### src/rtl/uart_pkg.sv
// Shared UART definitions: receiver FSM states, parity selectors, default sizes
// and the 2-of-3 vote used by the oversampling receiver.
package uart_pkg;

    typedef enum logic [2:0] {
        IDLE,
        START,
        DATA,
        PARITY,
        STOP
    } rx_state_t;

    localparam logic PAR_EVEN = 1'b0;
    localparam logic PAR_ODD  = 1'b1;

    localparam int unsigned UART_WIDTH       = 8;
    localparam int unsigned UART_PRESCALE_WD = 6;

    function automatic logic maj3(input logic a, input logic b, input logic c);
        return (a & b) | (a & c) | (b & c);
    endfunction

endpackage

### src/rtl/uart_rx_if.sv
// Receiver configuration and word-output bundle; master drives the line and
// configuration, slave is the receiver.
interface uart_rx_if
    import uart_pkg::*;
#(
    parameter int unsigned WIDTH       = UART_WIDTH,
    parameter int unsigned PRESCALE_WD = UART_PRESCALE_WD
);
    logic                   RX_IN;
    logic [PRESCALE_WD-1:0] Prescale;
    logic                   PAR_EN;
    logic                   PAR_TYP;
    logic [WIDTH-1:0]       P_DATA;
    logic                   DATA_VALID;
    logic                   PAR_ERR;
    logic                   STP_ERR;

    modport master (
        output RX_IN, Prescale, PAR_EN, PAR_TYP,
        input  P_DATA, DATA_VALID, PAR_ERR, STP_ERR
    );

    modport slave (
        input  RX_IN, Prescale, PAR_EN, PAR_TYP,
        output P_DATA, DATA_VALID, PAR_ERR, STP_ERR
    );
endinterface

### src/rtl/uart_rx_sampler.sv
// Per-bit timing: edge counter, three mid-bit samples and the majority vote.
// Strobes are combinational and qualified by i_en (FSM out of IDLE).
module uart_rx_sampler
    import uart_pkg::*;
#(
    parameter int unsigned PRESCALE_WD = UART_PRESCALE_WD
) (
    input  logic                   clk,
    input  logic                   rst_n,
    input  logic                   i_en,
    input  logic [PRESCALE_WD-1:0] i_prescale,
    input  logic                   i_rx,
    output logic                   o_sample_done_c,
    output logic                   o_bit_val_c,
    output logic                   o_bit_end_c
);
    logic [PRESCALE_WD-1:0] r_edge_cnt;
    logic                   r_s0;
    logic                   r_s1;
    logic [PRESCALE_WD-1:0] w_half;
    logic [PRESCALE_WD-1:0] w_last;

    assign w_half = i_prescale >> 1;
    assign w_last = i_prescale - PRESCALE_WD'(1);

    // Counter parks at zero while idle so every frame starts aligned to its start edge
    always_ff @(posedge clk or negedge rst_n) begin
        if (!rst_n) begin
            r_edge_cnt <= '0;
            r_s0       <= 1'b0;
            r_s1       <= 1'b0;
        end else begin
            if (!i_en)
                r_edge_cnt <= '0;
            else if (r_edge_cnt == w_last)
                r_edge_cnt <= '0;
            else
                r_edge_cnt <= r_edge_cnt + PRESCALE_WD'(1);

            if (i_en && (r_edge_cnt == w_half - PRESCALE_WD'(1)))
                r_s0 <= i_rx;
            if (i_en && (r_edge_cnt == w_half))
                r_s1 <= i_rx;
        end
    end

    assign o_sample_done_c = i_en && (r_edge_cnt == w_half + PRESCALE_WD'(1));
    assign o_bit_val_c     = maj3(r_s0, r_s1, i_rx);
    assign o_bit_end_c     = i_en && (r_edge_cnt == w_last);

endmodule

### src/rtl/uart_rx.sv
// UART receiver: synchronizer, frame FSM, LSB-first shift register, parity and
// stop checking, registered word/strobe outputs.
module uart_rx
    import uart_pkg::*;
#(
    parameter int unsigned WIDTH       = UART_WIDTH,
    parameter int unsigned PRESCALE_WD = UART_PRESCALE_WD
) (
    input  logic     CLK,
    input  logic     RST,
    uart_rx_if.slave bus
);
    localparam int unsigned CNT_W = (WIDTH > 1) ? $clog2(WIDTH) : 1;

    logic                   r_sync1, r_sync2;
    logic                   w_rx_s;
    rx_state_t              r_state, w_state_nxt;
    logic [PRESCALE_WD-1:0] r_prescale;
    logic                   r_par_en, r_par_typ;
    logic [WIDTH-1:0]       r_shift, w_shift_nxt;
    logic [CNT_W-1:0]       r_bit_cnt, w_bit_cnt_nxt;
    logic                   r_par_fail, w_par_fail_nxt;
    logic [WIDTH-1:0]       r_data, w_data_nxt;
    logic                   r_valid, w_valid_nxt;
    logic                   r_par_err, w_par_err_nxt;
    logic                   r_stp_err, w_stp_err_nxt;
    logic                   w_sample_done, w_bit_val, w_bit_end;

    assign w_rx_s = r_sync2;

    uart_rx_sampler #(.PRESCALE_WD(PRESCALE_WD)) u_sampler (
        .clk             (CLK),
        .rst_n           (RST),
        .i_en            (r_state != IDLE),
        .i_prescale      (r_prescale),
        .i_rx            (w_rx_s),
        .o_sample_done_c (w_sample_done),
        .o_bit_val_c     (w_bit_val),
        .o_bit_end_c     (w_bit_end)
    );

    // Configuration tracks the inputs only while idle, so it is frozen for the whole frame
    always_ff @(posedge CLK or negedge RST) begin
        if (!RST) begin
            r_sync1    <= 1'b1;
            r_sync2    <= 1'b1;
            r_state    <= IDLE;
            r_prescale <= '0;
            r_par_en   <= 1'b0;
            r_par_typ  <= 1'b0;
            r_shift    <= '0;
            r_bit_cnt  <= '0;
            r_par_fail <= 1'b0;
            r_data     <= '0;
            r_valid    <= 1'b0;
            r_par_err  <= 1'b0;
            r_stp_err  <= 1'b0;
        end else begin
            r_sync1    <= bus.RX_IN;
            r_sync2    <= r_sync1;
            r_state    <= w_state_nxt;
            if (r_state == IDLE) begin
                r_prescale <= bus.Prescale;
                r_par_en   <= bus.PAR_EN;
                r_par_typ  <= bus.PAR_TYP;
            end
            r_shift    <= w_shift_nxt;
            r_bit_cnt  <= w_bit_cnt_nxt;
            r_par_fail <= w_par_fail_nxt;
            r_data     <= w_data_nxt;
            r_valid    <= w_valid_nxt;
            r_par_err  <= w_par_err_nxt;
            r_stp_err  <= w_stp_err_nxt;
        end
    end

    always_comb begin
        w_state_nxt    = r_state;
        w_shift_nxt    = r_shift;
        w_bit_cnt_nxt  = r_bit_cnt;
        w_par_fail_nxt = r_par_fail;
        w_data_nxt     = r_data;
        w_valid_nxt    = 1'b0;
        w_par_err_nxt  = 1'b0;
        w_stp_err_nxt  = 1'b0;

        case (r_state)
            IDLE: begin
                if (!w_rx_s) begin
                    w_state_nxt    = START;
                    w_bit_cnt_nxt  = '0;
                    w_par_fail_nxt = 1'b0;
                end
            end
            START: begin
                if (w_sample_done && w_bit_val)
                    w_state_nxt = IDLE;
                else if (w_bit_end)
                    w_state_nxt = DATA;
            end
            DATA: begin
                if (w_sample_done)
                    w_shift_nxt = {w_bit_val, r_shift[WIDTH-1:1]};
                if (w_bit_end) begin
                    if (r_bit_cnt == CNT_W'(WIDTH - 1)) begin
                        w_bit_cnt_nxt = '0;
                        w_state_nxt   = r_par_en ? PARITY : STOP;
                    end else begin
                        w_bit_cnt_nxt = r_bit_cnt + CNT_W'(1);
                    end
                end
            end
            PARITY: begin
                if (w_sample_done && (((^r_shift) ^ r_par_typ) != w_bit_val))
                    w_par_fail_nxt = 1'b1;
                if (w_bit_end)
                    w_state_nxt = STOP;
            end
            STOP: begin
                // Leave at mid-stop-bit so an immediately following start edge is caught
                if (w_sample_done) begin
                    w_state_nxt   = IDLE;
                    w_stp_err_nxt = !w_bit_val;
                    w_par_err_nxt = r_par_fail;
                    if (w_bit_val && !r_par_fail) begin
                        w_data_nxt  = r_shift;
                        w_valid_nxt = 1'b1;
                    end
                end
            end
            default: w_state_nxt = IDLE;
        endcase
    end

    assign bus.P_DATA     = r_data;
    assign bus.DATA_VALID = r_valid;
    assign bus.PAR_ERR    = r_par_err;
    assign bus.STP_ERR    = r_stp_err;

endmodule

### src/flat_wrapper.sv
// flat-port wrapper written by rule: the top's interface ports become plain ports
module uart_rx_flat import uart_pkg::*;
#(
    parameter int unsigned WIDTH       = UART_WIDTH,
    parameter int unsigned PRESCALE_WD = UART_PRESCALE_WD
)
  (CLK, RST, bus_RX_IN, bus_Prescale, bus_PAR_EN, bus_PAR_TYP, bus_P_DATA, bus_DATA_VALID, bus_PAR_ERR, bus_STP_ERR);
  uart_rx_if #(.WIDTH(WIDTH), .PRESCALE_WD(PRESCALE_WD)) bus_i ();
  input  logic CLK;
  input  logic RST;
  input wire logic [$bits(bus_i.RX_IN)-1:0] bus_RX_IN;
  input wire logic [$bits(bus_i.Prescale)-1:0] bus_Prescale;
  input wire logic [$bits(bus_i.PAR_EN)-1:0] bus_PAR_EN;
  input wire logic [$bits(bus_i.PAR_TYP)-1:0] bus_PAR_TYP;
  output wire logic [$bits(bus_i.P_DATA)-1:0] bus_P_DATA;
  output wire logic [$bits(bus_i.DATA_VALID)-1:0] bus_DATA_VALID;
  output wire logic [$bits(bus_i.PAR_ERR)-1:0] bus_PAR_ERR;
  output wire logic [$bits(bus_i.STP_ERR)-1:0] bus_STP_ERR;
  assign bus_i.RX_IN = bus_RX_IN;
  assign bus_i.Prescale = bus_Prescale;
  assign bus_i.PAR_EN = bus_PAR_EN;
  assign bus_i.PAR_TYP = bus_PAR_TYP;
  assign bus_P_DATA = bus_i.P_DATA;
  assign bus_DATA_VALID = bus_i.DATA_VALID;
  assign bus_PAR_ERR = bus_i.PAR_ERR;
  assign bus_STP_ERR = bus_i.STP_ERR;
  uart_rx #(.WIDTH(WIDTH), .PRESCALE_WD(PRESCALE_WD)) u_core (.CLK(CLK), .RST(RST), .bus(bus_i));
endmodule
### config.mk
export PLATFORM = ihp-sg13g2
export DESIGN_NAME = uart_rx_flat
export DESIGN_NICKNAME = d
export VERILOG_FILES = /design/src/rtl/uart_pkg.sv /design/src/rtl/uart_rx_if.sv /design/src/rtl/uart_rx_sampler.sv /design/src/rtl/uart_rx.sv /design/src/flat_wrapper.sv
export SDC_FILE = /design/constraint.sdc
export NUM_CORES = 1
export LEC_CHECK = 0
export BUFFER_PORTS_ARGS = -buffer_cell sg13g2_buf_2
export CAP_MARGIN = 15
export CORE_AREA = 22 22 125 138
export DETAILED_ROUTE_END_ITERATION = 6
export DIE_AREA = 0 0 147 160
export GPL_ROUTABILITY_DRIVEN = 0
export GPL_TIMING_DRIVEN = 0
export PLACE_DENSITY = 0.54
export SYNTH_ARGS = -nofsm -noshare
export SYNTH_HDL_FRONTEND = slang
export SYNTH_SLANG_ARGS = --single-unit
### constraint.sdc
create_clock -name CLK -period 3.7 [get_ports CLK]
set_input_delay 0.555 -clock CLK [delete_from_list [all_inputs] [get_ports CLK]]
set_output_delay 0.555 -clock CLK [all_outputs]
set_load 0.02 [all_outputs]
### ihp-sg13g2_excerpts/config.mk
# Excerpt of ihp-sg13g2/config.mk
# The design's config.mk overrides what is set with ?=.
export DONT_USE_CELLS += \
sg13g2_lgcp_1 \
sg13g2_sighold \
sg13g2_slgcp_1 \
sg13g2_dfrbp_2
export IO_PLACER_V ?= Metal2
export IO_PLACER_H ?= Metal3
export CORE_MARGIN ?= 17.5
export PLACE_DENSITY ?= 0.65
export MIN_ROUTING_LAYER    ?= Metal2
export MAX_ROUTING_LAYER    ?= Metal5
### ihp-sg13g2_excerpts/tech.lef
# Excerpt of ihp-sg13g2/lef/sg13g2_tech.lef
LAYER Metal2
  TYPE ROUTING ;
  DIRECTION VERTICAL ;
  PITCH 0.48 ;
  WIDTH 0.20 ;
END Metal2
LAYER Metal3
  TYPE ROUTING ;
  DIRECTION HORIZONTAL ;
  PITCH 0.42 ;
  WIDTH 0.20 ;
END Metal3
LAYER Metal4
  TYPE ROUTING ;
  DIRECTION VERTICAL ;
  PITCH 0.48 ;
  WIDTH 0.20 ;
END Metal4
LAYER Metal5
  TYPE ROUTING ;
  DIRECTION HORIZONTAL ;
  PITCH 0.42 ;
  WIDTH 0.20 ;
END Metal5
# Excerpt of ihp-sg13g2/lef/sg13g2_stdcell.lef
SITE CoreSite
  CLASS CORE ;
  SIZE 0.48 BY 3.78 ;
END CoreSite
### ihp-sg13g2_excerpts/setRC.tcl
# Excerpt of ihp-sg13g2/setRC.tcl
# Resistance in kohm and capacitance in pF, per um of wire. Final timing uses extracted values instead.
set_layer_rc -layer Metal2 -resistance 2.53519E-03 -capacitance 1.69121E-04
set_layer_rc -layer Metal3 -resistance 1.54329E-03 -capacitance 1.82832E-04
set_layer_rc -layer Metal4 -resistance 6.31424E-04 -capacitance 1.66454E-04
set_layer_rc -layer Metal5 -resistance 6.84051E-04 -capacitance 8.57431E-05
set_wire_rc -signal -resistance 2.07259E-03 -capacitance 1.73072E-04
set_wire_rc -clock -resistance 2.48603E-03 -capacitance 1.44812E-04
### ihp-sg13g2_excerpts/cells.lib
/* Parts of the Liberty data used for synthesis and timing (excerpt, values as in the source). It
   holds, for a selection of cell families, the type with the most total area after synthesis of the
   first run. It also covers part of the worst setup path after layout of the first run. Delay
   tables are given for some arcs of that path. Of an arc's conditions, only those that set its
   delay on the path are kept. Everything else is left out. */
/* ihp-sg13g2/lib/sg13g2_stdcell_typ_1p20V_25C.lib */
library (sg13g2_stdcell_typ_1p20V_25C) {
  delay_model : table_lookup;
  capacitive_load_unit (1,pf);
  leakage_power_unit : "1pW";
  time_unit : "1ns";
  voltage_unit : "1V";
  nom_temperature : 25;
  nom_voltage : 1.2;
  operating_conditions (sg13g2_stdcell_typ_1p20V_25C) {
    process : 1;
    temperature : 25;
    voltage : 1.2;
  }
  lu_table_template (TIMING_DELAY_7x7ds1) {
    variable_1 : input_net_transition;
    variable_2 : total_output_net_capacitance;
  }
  cell (sg13g2_a221oi_1) {
    area : 14.5152;
    pin (Y) {
      direction : "output";
      function : "!((A1*A2)+(B1*B2)+C1)";
      timing () {
        related_pin : "A1";
        timing_sense : negative_unate;
        timing_type : combinational;
        when : "(A2 * B1 * !B2 * !C1)";
        cell_rise (TIMING_DELAY_7x7ds1) {
          index_1 ("0.0186, 0.0966, 0.174, 0.3294, 0.6408, 1.263, 2.5074");
          index_2 ("0.001, 0.0234, 0.039, 0.0648, 0.108, 0.18, 0.3");
          values ( \
            "0.10679, 0.30735, 0.444921, 0.671691, 1.05128, 1.68375, 2.7378", \
            "0.135137, 0.3378, 0.475713, 0.703604, 1.08316, 1.71695, 2.77014", \
            "0.154811, 0.360753, 0.498959, 0.72667, 1.1073, 1.73988, 2.79421", \
            "0.183059, 0.401952, 0.541986, 0.770378, 1.15091, 1.784, 2.83895", \
            "0.219355, 0.471195, 0.61993, 0.854234, 1.2376, 1.87153, 2.92674", \
            "0.256057, 0.574737, 0.74316, 0.998888, 1.39894, 2.04265, 3.09675", \
            "0.29415, 0.717137, 0.92849, 1.22462, 1.67253, 2.3567, 3.43885" \
          );
        }
      }
    }
    pin (A1) {
      direction : "input";
      capacitance : 0.00296655;
      rise_capacitance : 0.00294125;
      fall_capacitance : 0.00299185;
    }
    pin (A2) {
      direction : "input";
      capacitance : 0.00300247;
      rise_capacitance : 0.00305076;
      fall_capacitance : 0.00295419;
    }
    pin (B1) {
      direction : "input";
      capacitance : 0.00292453;
      rise_capacitance : 0.00291621;
      fall_capacitance : 0.00293285;
    }
    pin (B2) {
      direction : "input";
      capacitance : 0.00302059;
      rise_capacitance : 0.00308525;
      fall_capacitance : 0.00295594;
    }
    pin (C1) {
      direction : "input";
      capacitance : 0.0028559;
      rise_capacitance : 0.00293337;
      fall_capacitance : 0.00277843;
    }
  }
  cell (sg13g2_dfrbpq_1) {
    area : 48.9888;
    cell_leakage_power : 510.516;
    pin (Q) {
      direction : "output";
      function : "IQ";
      timing () {
        related_pin : "CLK";
        timing_sense : non_unate;
        timing_type : rising_edge;
        cell_rise (TIMING_DELAY_7x7ds1) {
          index_1 ("0.0186, 0.0966, 0.174, 0.3294, 0.6408, 1.263, 2.5074");
          index_2 ("0.001, 0.0234, 0.039, 0.0648, 0.108, 0.18, 0.3");
          values ( \
            "0.156312, 0.221556, 0.264872, 0.336742, 0.456284, 0.655461, 0.98727", \
            "0.193883, 0.259702, 0.303134, 0.374646, 0.494267, 0.693571, 1.02603", \
            "0.219552, 0.28525, 0.328671, 0.400172, 0.519756, 0.718981, 1.05283", \
            "0.258003, 0.323679, 0.367198, 0.438686, 0.558207, 0.75734, 1.0894", \
            "0.313349, 0.378983, 0.422406, 0.494019, 0.613563, 0.812697, 1.14462", \
            "0.389671, 0.455303, 0.498808, 0.570266, 0.689911, 0.889149, 1.22102", \
            "0.492522, 0.55849, 0.601935, 0.673454, 0.793027, 0.992345, 1.32417" \
          );
        }
      }
    }
    pin (CLK) {
      direction : "input";
      capacitance : 0.00276968;
      rise_capacitance : 0.00296935;
      fall_capacitance : 0.00253673;
    }
    pin (D) {
      direction : "input";
      capacitance : 0.00141962;
      rise_capacitance : 0.00140953;
      fall_capacitance : 0.00142972;
    }
    pin (RESET_B) {
      direction : "input";
      capacitance : 0.00508666;
      rise_capacitance : 0.00509659;
      fall_capacitance : 0.00507838;
    }
    ff (IQ,IQN) {
      clear : "RESET_B'";
      clocked_on : "CLK";
      next_state : "D";
    }
  }
  cell (sg13g2_mux2_1) {
    area : 18.144;
    cell_leakage_power : 246.339;
    pin (X) {
      direction : "output";
      function : "(!S*A0)+(S*A1)";
    }
    pin (A0) {
      direction : "input";
      capacitance : 0.00278055;
      rise_capacitance : 0.00282301;
      fall_capacitance : 0.00273808;
    }
    pin (A1) {
      direction : "input";
      capacitance : 0.00288461;
      rise_capacitance : 0.0029269;
      fall_capacitance : 0.00284232;
    }
    pin (S) {
      direction : "input";
      capacitance : 0.00505031;
      rise_capacitance : 0.00509659;
      fall_capacitance : 0.00500403;
    }
  }
  cell (sg13g2_nand4_1) {
    area : 10.8864;
    pin (Y) {
      direction : "output";
      function : "!(A*B*C*D)";
      timing () {
        related_pin : "C";
        timing_sense : negative_unate;
        timing_type : combinational;
        cell_fall (TIMING_DELAY_7x7ds1) {
          index_1 ("0.0186, 0.0966, 0.174, 0.3294, 0.6408, 1.263, 2.5074");
          index_2 ("0.001, 0.0234, 0.039, 0.0648, 0.108, 0.18, 0.3");
          values ( \
            "0.0791897, 0.257114, 0.379621, 0.581898, 0.920276, 1.48483, 2.42468", \
            "0.10484, 0.287102, 0.410026, 0.612881, 0.951772, 1.51633, 2.45636", \
            "0.122763, 0.31317, 0.436788, 0.639716, 0.978718, 1.5433, 2.48382", \
            "0.149237, 0.359991, 0.487556, 0.692292, 1.03187, 1.59691, 2.53813", \
            "0.184844, 0.43981, 0.57861, 0.793643, 1.13878, 1.70466, 2.64554", \
            "0.231357, 0.56474, 0.728882, 0.968928, 1.3381, 1.91894, 2.86522", \
            "0.305536, 0.750595, 0.96008, 1.24848, 1.67121, 2.30329, 3.28792" \
          );
        }
      }
    }
    pin (A) {
      direction : "input";
      capacitance : 0.00287103;
      rise_capacitance : 0.00290247;
      fall_capacitance : 0.00283958;
    }
    pin (B) {
      direction : "input";
      capacitance : 0.00301034;
      rise_capacitance : 0.00310698;
      fall_capacitance : 0.00291369;
    }
    pin (C) {
      direction : "input";
      capacitance : 0.00302907;
      rise_capacitance : 0.00313842;
      fall_capacitance : 0.00291972;
    }
    pin (D) {
      direction : "input";
      capacitance : 0.00299934;
      rise_capacitance : 0.00312127;
      fall_capacitance : 0.00287742;
    }
  }
  cell (sg13g2_xnor2_1) {
    area : 14.5152;
    cell_leakage_power : 194.767;
    pin (Y) {
      direction : "output";
      function : "!(A^B)";
    }
    pin (A) {
      direction : "input";
      capacitance : 0.00562179;
      rise_capacitance : 0.00565498;
      fall_capacitance : 0.0055886;
    }
    pin (B) {
      direction : "input";
      capacitance : 0.00508831;
      rise_capacitance : 0.00510961;
      fall_capacitance : 0.00506701;
    }
  }
}
# ---- After elaboration in Yosys (flattened, before gate mapping)
# Cells that the tools add are included.
dict set report totals {
  ff_bits 44
  input_bits 11
  out_inout_bits 11
  elab_cells 88
}
dict set report op_classes {
  n_addsub 5
  n_eq_ne 17
  mux 25
  bitwise 6
  reduce_logical 19
}
# op count
set op_table {}
lappend op_table {{3-bit two-way mux} 11}
lappend op_table {{6-bit == test} 3}
lappend op_table {{3-bit case mux with 5 select lines} 1}
lappend op_table {{6-bit two-way mux} 2}
lappend op_table {{1-bit two-way mux} 9}
lappend op_table {{3-bit AND reduction} 3}
lappend op_table {{8-bit XOR reduction} 1}
lappend op_table {{1-bit logical AND} 7}
lappend op_table {{5-bit by 1-bit adder with 6-bit output (second input constant)} 1}
lappend op_table {{6-bit by 1-bit adder with 6-bit output (second input constant)} 1}
lappend op_table {{3-bit by 2-bit == test with 1-bit output (second input constant)} 2}
lappend op_table {{3-bit == test (second input constant)} 2}
lappend op_table {{6-bit by 5-bit == test with 1-bit output} 1}
lappend op_table {{2-bit by 1-bit inequality test with 1-bit output (second input constant)} 3}
lappend op_table {{2-bit inequality test (second input constant)} 3}
lappend op_table {{3-bit case mux with 2 select lines} 1}
lappend op_table {{6-bit AND reduction} 1}
lappend op_table {{5-bit by 1-bit subtractor with 6-bit output (second input constant)} 1}
lappend op_table {{6-bit by 1-bit subtractor with 6-bit output (second input constant)} 1}
lappend op_table {{2-bit nonzero test} 2}
lappend op_table {{3-bit by 1-bit adder with 3-bit output (second input constant)} 1}
lappend op_table {{1-bit AND} 3}
lappend op_table {{3-bit by 1-bit == test with 1-bit output (second input constant)} 1}
lappend op_table {{3-bit zero test} 1}
lappend op_table {{8 further kinds} 10}

# ---- Logic depth before layout (Yosys ltp)
# Gate-level depths: netlist of the first run.
dict set report depth {
  depth_word 7
  ltp_mapped 9
  depth_no_buf 7
}

# ---- Hierarchy
# From an unflattened synthesis of the first run, not the netlist that was laid out.
dict set report hier_totals {
  hier_cells 239
  hier_area_um2 4361.7
}
# module n_inst cells_each area_each_um2 seq_area_each_um2
set modules_own_cells {}
lappend modules_own_cells {uart_rx 1 139 2950.1 1763.6}
lappend modules_own_cells {uart_rx_sampler 1 100 1411.6 391.9}

# ---- Least setup slack after synthesis of the first run
# OpenSTA, ideal clock, no wires.
dict set report synth_timing {
  kind {register to register}
  start {register u_core.r_prescale[2]}
  end {register u_core.r_data[0], in the netlist u_core.bus.P_DATA[0]}
  setup_ns 0.119
  arrival_time_ns 1.468
  required_time_ns 3.581
  path_slack_ns 2.113
  stages_incl_launch_ff 10
  n_path_buf 2
  period_less_slack_ns 1.587
  cell_sequence {dfrbpq_1 > buf_8 > nand4_1 > nor4_1 > a21oi_1 > a221oi_1 > nor2b_1 > nand3b_1 > buf_4 > mux2_1}
}
dict set report synth_via {
  elab_chain_len 4
}
# item line
set synth_lines {}
lappend synth_lines {{start, declared} uart_rx.sv:18} ;# logic [PRESCALE_WD-1:0] r_prescale;
lappend synth_lines {{start signal, assigned} uart_rx.sv:63} ;# r_prescale <= bus.Prescale;
lappend synth_lines {{5-bit by 1-bit adder with 6-bit output} uart_rx_sampler.sv:47} ;# assign o_sample_done_c = i_en && (r_edge_cnt == w_half + PRESCALE_WD'(1));
lappend synth_lines {{6-bit == test} uart_rx_sampler.sv:47}
lappend synth_lines {{1-bit logical AND} uart_rx_sampler.sv:47}
lappend synth_lines {{3-bit AND reduction (no source line)} -}
lappend synth_lines {{end signal, assigned} uart_rx.sv:70} ;# r_data <= w_data_nxt;
lappend synth_lines {{end, declared} uart_rx.sv:23} ;# logic [WIDTH-1:0] r_data, w_data_nxt;
# No other way between the ends.
# A chain may end at the register's enable or synchronous reset.

# ---- Worst setup path in the final report of the first run
dict set report layout_timing {
  start {register u_core.r_prescale[2]}
  end {register u_core.r_data[2], in the netlist u_core.bus.P_DATA[2]}
}
# Same word-level chain as after synthesis.

# ---- Cells and area after synthesis of the first run, for the excerpt's cell types
# cell count area_um2
set synth_cells_by_type {}
lappend synth_cells_by_type {dfrbpq_1 44 2155.5}
lappend synth_cells_by_type {mux2_1 26 471.7}
lappend synth_cells_by_type {xnor2_1 15 217.7}
lappend synth_cells_by_type {nand4_1 3 32.7}
lappend synth_cells_by_type {a221oi_1 2 29.0}
lappend synth_cells_by_type {{types not in the excerpt (22)} 144 1384.3}
lappend synth_cells_by_type {{all cells} 234 4290.9}

# ---- Worst setup path after layout of the first run, arc by arc
# Extracted parasitics: loads include the wires, and delays are computed at the effective capacitance, not at the whole load.
dict set report layout_path_start {
  kind {register to register}
  launch_clock_arrival_ns 0.2358
}
# cell arc edge_in_out input_wire_delay_ns input_slew_ns fanout load_pF arc_delay_ns
set layout_path_arcs {}
lappend layout_path_arcs {dfrbpq_1 {CLK to Q} {rise to rise} 0.0000 0.0531 3 0.0189 0.2252}
lappend layout_path_arcs {buf_8 {A to X} {rise to rise} 0.0002 0.0844 3 0.0142 0.0929}
lappend layout_path_arcs {buf_1 {A to X} {rise to rise} 0.0001 0.0236 8 0.0390 0.1608}
lappend layout_path_arcs {nand4_1 {C to Y} {rise to fall} 0.0008 0.1642 4 0.0159 0.2468}
lappend layout_path_arcs {nor4_1 {D to Y} {fall to rise} 0.0001 0.2135 1 0.0033 0.1511}
lappend layout_path_arcs {a21oi_1 {B1 to Y} {rise to fall} 0.0000 0.1431 1 0.0061 0.0716}
lappend layout_path_arcs {a221oi_1 {A1 to Y} {fall to rise} 0.0001 0.0663 7 0.0286 0.3717}
lappend layout_path_arcs {nor2b_1 {B_N to Y} {rise to rise} 0.0005 0.4083 2 0.0100 0.2221}
lappend layout_path_arcs {nand3b_1 {B to Y} {rise to fall} 0.0001 0.1188 1 0.0043 0.1077}
lappend layout_path_arcs {buf_4 {A to X} {fall to fall} 0.0000 0.0775 2 0.0103 0.0972}
lappend layout_path_arcs {buf_1 {A to X} {fall to fall} 0.0001 0.0248 8 0.0492 0.1675}
lappend layout_path_arcs {mux2_1 {S to X} {fall to rise} 0.0012 0.1566 1 0.0032 0.1716}
dict set report layout_path_end {
  arrival_time_ns 2.3253
  required_time_ns 3.8161
  path_slack_ns 1.4908
}

==> reports/qor.csv, run 1 <==
metric,value,unit
status,finished clean,
CTS Buf Count,9,
Leak,449.5,nW
sequential area share after synthesis,0.5023,
#FFs+latches synth,44,
Placement Cell Area,4598,um2
DR vias,1703,
Final Skew,10.75,ps
CTS tree,done,
register area,2156,um2
library cells used by synthesis,27,
Total Power,1.644,mW
routed wl Metal3,3036,um
grt Metal3 use,0.06832,
crit path max fanout,8,
Power Internal,1.176,mW
max frequency,452.7,MHz
CTS root buffer,buf_4,
PostCTS Resize Cnt,0,
Placeable Area,11650,um2
GRT busiest layer,Metal2,
CP arrival,2330,ps
RSZ-0062 raised after global routing,no,
layout net count,293,
Rel. slew slack,0.8372,
worst min path class,flip-flop to flip-flop,
Reg power frac,0.532,
Die X,147,um
"Area growth, synth to finish",10.70,%
max-fanout violation count,0,
yosys warns,1,
CP startpoint kind,flip-flop,
total global-route track usage,0.04393,
CTS Hold Bufs,0,
synthesized area,4291,um2
overall routed net length,6998,um
Port Buf Inserts,21,
Metal4 usage,0,
Final Critical Period,2209,ps
Worst-Margin Slew,408.3,ps
area occupied by multi-input gates,1970,um2
final hold violation count,0,
Filler cells,730,
DRT antenna net count,0,
clk sink count,44,
H-tree depth,3,
area of the die,23520,um2
Ports,22,
clock share of power,0.123,
first-pass GRT wire length,11350,um
Skew-Pair Late Insertion Delay,240,ps
syn nets,245,
Final Non-Filler Cells,284,
num rows,30,
# DRC,0,
dominant synthesized flop cell,dfrbpq_1,
WL per Instance,24.64,um
routed vias/inst,5.996,
Congestion Overflow GR,0,
kind of critical path,flip-flop to flip-flop,
final core occ,0.4078,
largest net degree at the start of global routing,9,
count of final setup violators,0,
Post-Syn Instances,234,
Final Cell Area,4750,um2
Final Cycle Share,0.5971,
maximum VDD drop,4.946,mV
share of post-route cells with drive strength above 1,0.1232,
Die Ht,160,um
Slew Limit Fails,0,
flop2flop setup slack,1490,ps
WP data required,3820,ps
diode count,0,
total negative setup slack,0,ps
sw power,0.4683,mW
pwr dens,346.2,nW/um2
routing usage on Metal2,0.1122,
initial antenna violation count,0,
Max-cap violations,0,
vias in the first global route,1760,
HPWL Detailed,5302,um
Initial Util,0.3684,
Tapcells,0,
mean area per synthesized cell,18.34,um2
Clock transition at path regs,50,ps
total iterations of the first detailed-routing run,4,
routed length on Metal2,3785,um
placed instance count,271,
Clock Tree Buf Depth,2,
Metal4 WL,175,um
combinational share of power,0.345,
postcts setup bufs,0,
Net Sw Frac,0.2848,
Crit. End Element,flip-flop,
DR iter-0 viols,78,
==> path summary, 6_finish.rpt <==
kind	startpoint	endpoint	cells past startpoint
setup reg to reg	u_core.r_prescale[2]	u_core.bus.P_DATA[2]	11
hold reg to reg	u_core.r_sync1	u_core.r_sync2	0
setup / recovery	u_core.r_prescale[2]	u_core.bus.P_DATA[2]	11
max in group asynchronous	RST	u_core.r_bit_cnt[1]	4
min in group asynchronous	RST	u_core.r_state[2]	2
hold / removal	u_core.r_sync1	u_core.r_sync2	0
==> power groups by stage <==
stage          sequential [mW]  clock (mW)  combinational, mW
2_1_floorplan            0.863           0              0.454
6_report                 0.875       0.203              0.567
5_1_grt                  0.885       0.234              0.632
3_5_place_dp             0.885           0              0.569
4_1_cts                  0.876       0.215              0.572
3_3_place_gp             0.883           0              0.549
==> cells by family after synthesis <==
logic type                share of synthesized area
AOI/OAI and AO/OA                           0.08116
xor gates and xnor gates                    0.09133
buffers and inverters                       0.03848
DFF                                          0.5023
muxes                                        0.1099
and+or+nand+nor                              0.1767
==> flip-flops by register name, indices dropped and copies added (netlist names), 3 cells and up <==
register	flops
u_core.r_prescale	6
u_core.r_state	3
u_core.r_bit_cnt	3
u_core.bus.P_DATA	8
u_core.u_sampler.r_edge_cnt	6
u_core.r_shift	8
==> synth_stat cells, types with 3 or more instances <==
master,count,area [um2]
dfrbpq_1,44,2156
nor2b_1,12,108.9
a22oi_1,3,32.55
xnor2_1,15,217.7
and3_1,5,63.50
buf_1,5,36.29
and2_1,3,27.22
mux2_1,26,471.7
nand4_1,3,32.66
nor2_1,16,116.1
nor4_1,4,43.55
nand2_1,14,101.6
o21ai_1,13,117.9
nor3_1,7,63.50
or2_1,5,45.36
nand3b_1,4,50.80
a21o_1,4,50.80
a21oi_1,13,117.9
inv_1,8,43.55
nand3_1,6,54.43
xor2_1,12,174.2
nand2b_1,4,36.29
==> cell type report <==
type                       count  area share
inverter                       8    0.009167
timing repair buffer          37     0.06455
sequential                    44      0.4538
multi-input combinational    172      0.4148
clock buffer                   9     0.02750
buffer                        10     0.02559
clock inverter                 4    0.004584
==> per-stage QoR <==
stage | setup slack, ps | hold WS (ps)
after global routing | 1250 | 201.8
after CTS | 1444 | 197.0
after global placement | 1848 | 184.2
after detailed placement | 1481 | 184.2
after floorplan | 2113 | 183.6
final | 1491 | 196.6
==> routing by layer <==
| layer | part of all wire | vias to the layer above |
|---|---|---|
| Metal5 | 0 | - |
| Metal4 | 0.025 | 0 |
| Metal3 | 0.43 | 25 |
| Metal2 | 0.54 | 742 |
| Metal1 | - | 936 |
==> cell usage in the layout, fill, tap and decap left out, drive strengths merged <==
master / n
buf: 56
dfrbpq: 44
mux2: 26
nor2: 16
xnor2: 15
nand2: 14
a21oi: 13
o21ai: 13
inv: 12
xor2: 12
nor2b: 12
nor3: 7
nand3: 6
and3: 5
or2: 5
nor4: 4
nand2b: 4
nand3b: 4
a21o: 4
and2: 3
nand4: 3
a22oi: 3
a221oi: 2
or4: 1
==> worst max-delay path: stages, from the launching register on <==
cell and delay (ps):
dfrbpq_1 230, buf_8 90, buf_1 160, nand4_1 250
nor4_1 150, a21oi_1 70, a221oi_1 370, nor2b_1 220
nand3b_1 110, buf_4 100, buf_1 170, mux2_1 170
Power figures use the tool's default switching activity.
==> inputs of run 2 (changes only) <==
Clock period 3.7 ns to 2.1 ns, I/O delays scaled along.
==> run 2 against run 1 <==
Compared with the run above:
- first-iteration DRC count grew 2.6%
- clock power grew 76%
- sequential power grew 76%
- sequential share of layout area shrank 0.33 points
- worst hold slack lost 10 ps
- core utilization grew 0.30 points
- combinational power grew 78%
- global-route usage is essentially flat
- critical endpoint unchanged
- clock skew grew 0.64 ps
- cell area grew 0.73%
- power grew 77%
- via count shrank 1.1%
==> reports/qor.csv, run 2 (same netlist as run 1, synthesis figures left out) <==
metric,value,unit,change
status,finished clean,,
DR vias,1685,,-1.1%
routed length on Metal2,3951,um,+4.4%
Die Ht,160,um,unchanged
final hold violation count,0,,unchanged
Metal4 WL,61,um,-65%
Setup WS pre-CTS,-119.1,ps,-1600 ps
area of the die,23520,um2,unchanged
flop2flop setup slack,160,ps,-1330 ps
Reg power frac,0.530,,-0.002
max-fanout violation count,0,,unchanged
CP arrival,2060,ps,-270 ps
sw power,0.8348,mW,+78%
total negative setup slack,0,ps,unchanged
layout net count,295,,+0.68%
Slew Limit Fails,0,,unchanged
kind of critical path,flip-flop to flip-flop,,
CTS Hold Bufs,0,,unchanged
FF-to-FF Start,u_core.r_prescale[2],,
Power Internal,2.077,mW,+77%
Die X,147,um,unchanged
clock share of power,0.123,,about the same
Max stage delay on crit path,230,ps,-140 ps
crit path from,u_core.r_prescale[2],,
Final Critical Period,1938,ps,-271.4 ps
crit-path most repeated cell,buf_1,,
worst min path class,primary input to flip-flop,,
Max-cap violations,0,,unchanged
initial antenna violation count,0,,unchanged
Ports,22,,unchanged
routed vias/inst,5.892,,-1.7%
"delay-heaviest family, CP",buffers and inverters,,
first-pass GRT wire length,11380,um,+0.19%
Skew-Pair Late Insertion Delay,240,ps,about the same
RSZ-0062 raised after global routing,no,,
HPWL Detailed,5302,um,unchanged
WP data required,2220,ps,-1600 ps
Initial Util,0.3684,,unchanged
maximum VDD drop,7.910,mV,+60%
Filler cells,735,,+0.68%
DRT antenna net count,0,,unchanged
Clock Tree Buf Depth,2,,unchanged
crit path max fanout,8,,unchanged
"Area growth, synth to finish",11.50,%,
Leak,446.5,nW,-0.66%
overall routed net length,7037,um,+0.56%
combinational share of power,0.347,,+0.002
Clock transition at path regs,50,ps,about the same
routed wl Metal3,3013,um,-0.76%
CP startpoint kind,flip-flop,,
reg2reg end,u_core.bus.P_DATA[2],,
Final Non-Filler Cells,286,,+0.70%
CTS tree,done,,
most frequent cells in the layout,"44 x dfrbpq_1, 26 x mux2_1, 25 x buf_2",,
count of final setup violators,0,,unchanged
clk sink count,44,,unchanged
Port Buf Inserts,21,,unchanged
diode count,0,,unchanged
H-tree depth,3,,unchanged
Congestion Overflow GR,0,,unchanged
share of post-route cells with drive strength above 1,0.1399,,+0.01662
DR iter-0 viols,80,,+2.6%
Final Skew,11.38,ps,+0.6368 ps
Tapcells,0,,unchanged
WP depth,12,,+1
Setup WS post-layout,162.2,ps,-1329 ps
Rel. slew slack,0.8459,,+0.008775
vias in the first global route,1765,,+0.28%
total iterations of the first detailed-routing run,4,,unchanged
Crit. End Element,flip-flop,,
pwr dens,608.7,nW/um2,+76%
CTS root buffer,buf_4,,
Worst-Margin Slew,386.3,ps,-22.00 ps
Reg2Reg Depth,12,,+1
largest net degree at the start of global routing,9,,unchanged
WL per Instance,24.60,um,-0.15%
CTS Buf Count,9,,unchanged
num rows,30,,unchanged
Placeable Area,11650,um2,unchanged
placed instance count,271,,unchanged
Net Sw Frac,0.2866,,+0.001824
max frequency,516.0,MHz,+14%
total global-route track usage,0.04401,,+0.00008530
slowest library cell on the worst path,dfrbpq_1,,
Worst setup endpoint,u_core.bus.P_DATA[2],,
# DRC,0,,unchanged
Final Cycle Share,0.9228,,+0.3257
"commonest non-fill, non-tap cell in the layout",dfrbpq_1,,
crit path cell chain,buf_8 > buf_1 > nand4_1 > buf_1 > nor2_1 > a21oi_1 > a221oi_1 > nor2b_2 > nand3b_1 > buf_4 > buf_2 > mux2_1,,
Buf/Inv on CP,5,,+1
## run 2: what timing repair did
| action | in CTS | in global routing |
|---|---|---|
| hold endpoints to repair | 0 | 0 |
| resized for setup | 0 | 5 |
| pin swaps | 1 | 2 |
| setup buffers | 1 | 1 |
| endpoints found under the setup margin | 8 | 17 |
## run 2: per-layer routing
layer | up-vias | part of all wire | global-route usage
Metal5 | - | 0.0014 | 0
Metal4 | 2 | 0.0087 | 0
Metal3 | 13 | 0.43 | 0.06862
Metal2 | 727 | 0.56 | 0.1122
Metal1 | 943 | - | -
## run 2: area by class of cell
class / instances / area (um2) / share of cell area
clock inverters: 4 / 21.77 / 0.004551
repair buffers: 39 / 326.6 / 0.06826
clock buffers: 9 / 130.6 / 0.02730
multi-input cells: 172 / 1985 / 0.4149
flip-flops and latches: 44 / 2156 / 0.4505
plain buffers: 10 / 121.6 / 0.02541
inverters: 8 / 43.55 / 0.009101
## run 2: metrics by stage
stage	util	hold slack (ps)	instance area (um2)	total power [mW]
floorplan	-	183.6	4291	2.320
global placement	0.3847	184.2	4482	2.523
detailed placement	0.3947	184.2	4598	2.562
CTS	0.4084	173.4	4757	2.932
global route	0.4107	163.7	4785	3.098
finish	0.4107	186.3	4785	2.913
## run 2: worst min path at each step
stage / startpoint / to / slack, ps / depth (start not counted)
after floorplan: u_core.r_sync1 / u_core.r_sync2 / 180 / 0
after global placement: u_core.r_sync1 / u_core.r_sync2 / 180 / 0
final: bus_RX_IN / u_core.r_sync1 / 190 / 2
after detailed placement: u_core.r_sync1 / u_core.r_sync2 / 180 / 0
after global routing: bus_RX_IN / u_core.r_sync1 / 160 / 2
after CTS: bus_RX_IN / u_core.r_sync1 / 170 / 2
## run 2: power by group through the flow
stage / clock network (mW) / logic [mW] / registers (mW)
2_1_floorplan: 0 / 0.800 / 1.52
3_3_place_gp: 0 / 0.967 / 1.56
3_5_place_dp: 0 / 1.00 / 1.56
4_1_cts: 0.380 / 1.01 / 1.54
5_1_grt: 0.413 / 1.12 / 1.56
6_report: 0.358 / 1.01 / 1.54
==> inputs of run 3 (changes only) <==
Clock period 2.1 ns to 2.2 ns, I/O delays scaled along.
==> run 3 against run 2 <==
Compared with the run above:
- sequential power is 5% lower
- count of clock-buffer cells in the layout stayed put
- cell area is 0.42% lower
- setup slack better by 63 ps
- critical endpoint unchanged
- largest cell class unchanged
- highest routed layer is now Metal4
==> reports/qor.csv, run 3 (same netlist as run 1, synthesis figures left out) <==
metric,value,unit,change
reg2reg end,u_core.bus.P_DATA[2],,
Leak,448.5,nW,+0.45%
Worst setup endpoint,u_core.bus.P_DATA[2],,
routed vias/inst,5.916,,+0.42%
diode count,0,,unchanged
Final Non-Filler Cells,286,,unchanged
Initial Util,0.3684,,unchanged
Final Skew,10.35,ps,-1.031 ps
final hold violation count,0,,unchanged
# DRC,0,,unchanged
DRT antenna net count,0,,unchanged
area occupied by multi-input gates,1970,um2,-0.73%
Slew Limit Fails,0,,unchanged
overall routed net length,7027,um,-0.14%
Die X,147,um,unchanged
initial antenna violation count,0,,unchanged
area of the die,23520,um2,unchanged
largest net degree at the start of global routing,9,,unchanged
total global-route track usage,0.04401,,unchanged
final core occ,0.4090,,-0.001714
vias in the first global route,1765,,unchanged
Setup WS pre-CTS,-19.06,ps,+100.0 ps
"Area growth, synth to finish",11.04,%,
CTS tree,done,,
Reg2Reg Depth,11,,-1
RSZ-0062 raised after global routing,no,,
layout net count,295,,unchanged
Port Buf Inserts,21,,unchanged
DR vias,1692,,+0.42%
clock share of power,0.123,,about the same
CTS Hold Bufs,0,,unchanged
Worst Hold Launch,u_core.r_sync1,,
max-fanout violation count,0,,unchanged
total iterations of the first detailed-routing run,4,,unchanged
HPWL Detailed,5302,um,unchanged
CP startpoint kind,flip-flop,,
Skew-Pair Late Insertion Delay,240,ps,about the same
Power Internal,1.979,mW,-4.7%
max frequency,506.4,MHz,-1.9%
Clock Tree Buf Depth,2,,unchanged
most frequent cells in the layout,"44 x dfrbpq_1, 26 x mux2_1, 23 x buf_1",,
worst min path class,flip-flop to flip-flop,,
Reg power frac,0.532,,+0.002
Ports,22,,unchanged
pwr dens,580.8,nW/um2,-4.6%
num rows,30,,unchanged
CTS root buffer,buf_4,,
CTS Buf Count,9,,unchanged
FF-to-FF Start,u_core.r_prescale[2],,
Net Sw Frac,0.2845,,-0.002120
Final Cycle Share,0.8975,,-0.02525
count of final setup violators,0,,unchanged
clk sink count,44,,unchanged
status,finished clean,,
Worst-Margin Slew,379.7,ps,-6.603 ps
first-pass GRT wire length,11380,um,unchanged
WL per Instance,24.57,um,-0.14%
register area,2156,um2,unchanged
flop2flop setup slack,230,ps,+60 ps
crit path from,u_core.r_prescale[2],,
Final Critical Period,1975,ps,+36.73 ps
Clock transition at path regs,50,ps,about the same
Congestion Overflow GR,0,,unchanged
Tapcells,0,,unchanged
H-tree depth,3,,unchanged
kind of critical path,flip-flop to flip-flop,,
placed instance count,271,,unchanged
DR iter-0 viols,94,,+18%
Placeable Area,11650,um2,unchanged
total negative setup slack,0,ps,unchanged
share of post-route cells with drive strength above 1,0.1224,,-0.01748
Die Ht,160,um,unchanged
maximum VDD drop,8.262,mV,+4.4%
WP data required,2320,ps,+100 ps
crit path max fanout,8,,unchanged
"commonest non-fill, non-tap cell in the layout",dfrbpq_1,,
Crit. End Element,flip-flop,,
sw power,0.7872,mW,-5.7%
Rel. slew slack,0.8486,,+0.002634
CP arrival,2090,ps,+30 ps
Max-cap violations,0,,unchanged
combinational share of power,0.345,,-0.002
Filler cells,731,,-0.54%
Setup WS post-layout,225.5,ps,+63.27 ps
Total Power,2.767,mW,-5.0%
-- run 3: changes by cell type in the layout (fill, tap and decap cells not counted) --
cell	change
nor2b_1	+1
nor4_1	+1
buf_2	-3
buf_1	+3
nor4_2	-1
nor2b_2	-1
-- run 3: stage by stage --
stage	cell area, um2	hold WS (ps)
2_1_floorplan	4291	183.6
3_3_place_gp	4482	184.2
3_5_place_dp	4598	184.2
4_1_cts	4757	188.4
5_1_grt	4765	178.7
6_report	4765	196.7
-- run 3: what timing repair did --
item,CTS,global route
setup buffers,1,1
pin swaps,1,1
gates resized for setup,0,0
endpoints found under the setup margin,7,14
-- run 3: cell type report --
| cell class | instances | share of cell area |
|---|---|---|
| Buffer | 10 | 0.02551 |
| Sequential cell | 44 | 0.4524 |
| Clock buffer | 9 | 0.02742 |
| Clock inverter | 4 | 0.004570 |
| Timing Repair Buffer | 39 | 0.06740 |
| Multi-Input combinational cell | 172 | 0.4136 |
| Inverter | 8 | 0.009139 |
-- run 3: worst max-delay path, cell delays in order, from the launching register on --
cell and delay [ps]:
dfrbpq_1 220, buf_8 90, buf_1 160, nand4_1 200
nor4_1 140, a21oi_1 80, a221oi_1 220, nor2b_1 180
nand3b_1 110, buf_4 100, buf_1 170, mux2_1 170
-- run 3: how the worst min path moves through the flow --
stage | end | depth (start not counted)
3_3_place_gp | u_core.r_sync2 | 0
3_5_place_dp | u_core.r_sync2 | 0
4_1_cts | u_core.r_sync1 | 2
5_1_grt | u_core.r_sync1 | 2
6_report | u_core.r_sync2 | 0
2_1_floorplan | u_core.r_sync2 | 0
-- run 3: per-layer routing --
metal | vias to the layer above | wire length [um] | GRT usage
Metal1 | 940 | - | -
Metal2 | 724 | 3785 | 0.1122
Metal3 | 28 | 3032 | 0.06862
Metal4 | 0 | 210 | 0
Metal5 | - | 0 | 0
-- run 3: power by group through the flow --
stage	sequential [mW]	clock (mW)	combinational (mW)
2_1_floorplan	1.45	0	0.764
3_3_place_gp	1.48	0	0.923
3_5_place_dp	1.49	0	0.958
4_1_cts	1.47	0.362	0.963
5_1_grt	1.49	0.394	1.07
6_report	1.47	0.341	0.955
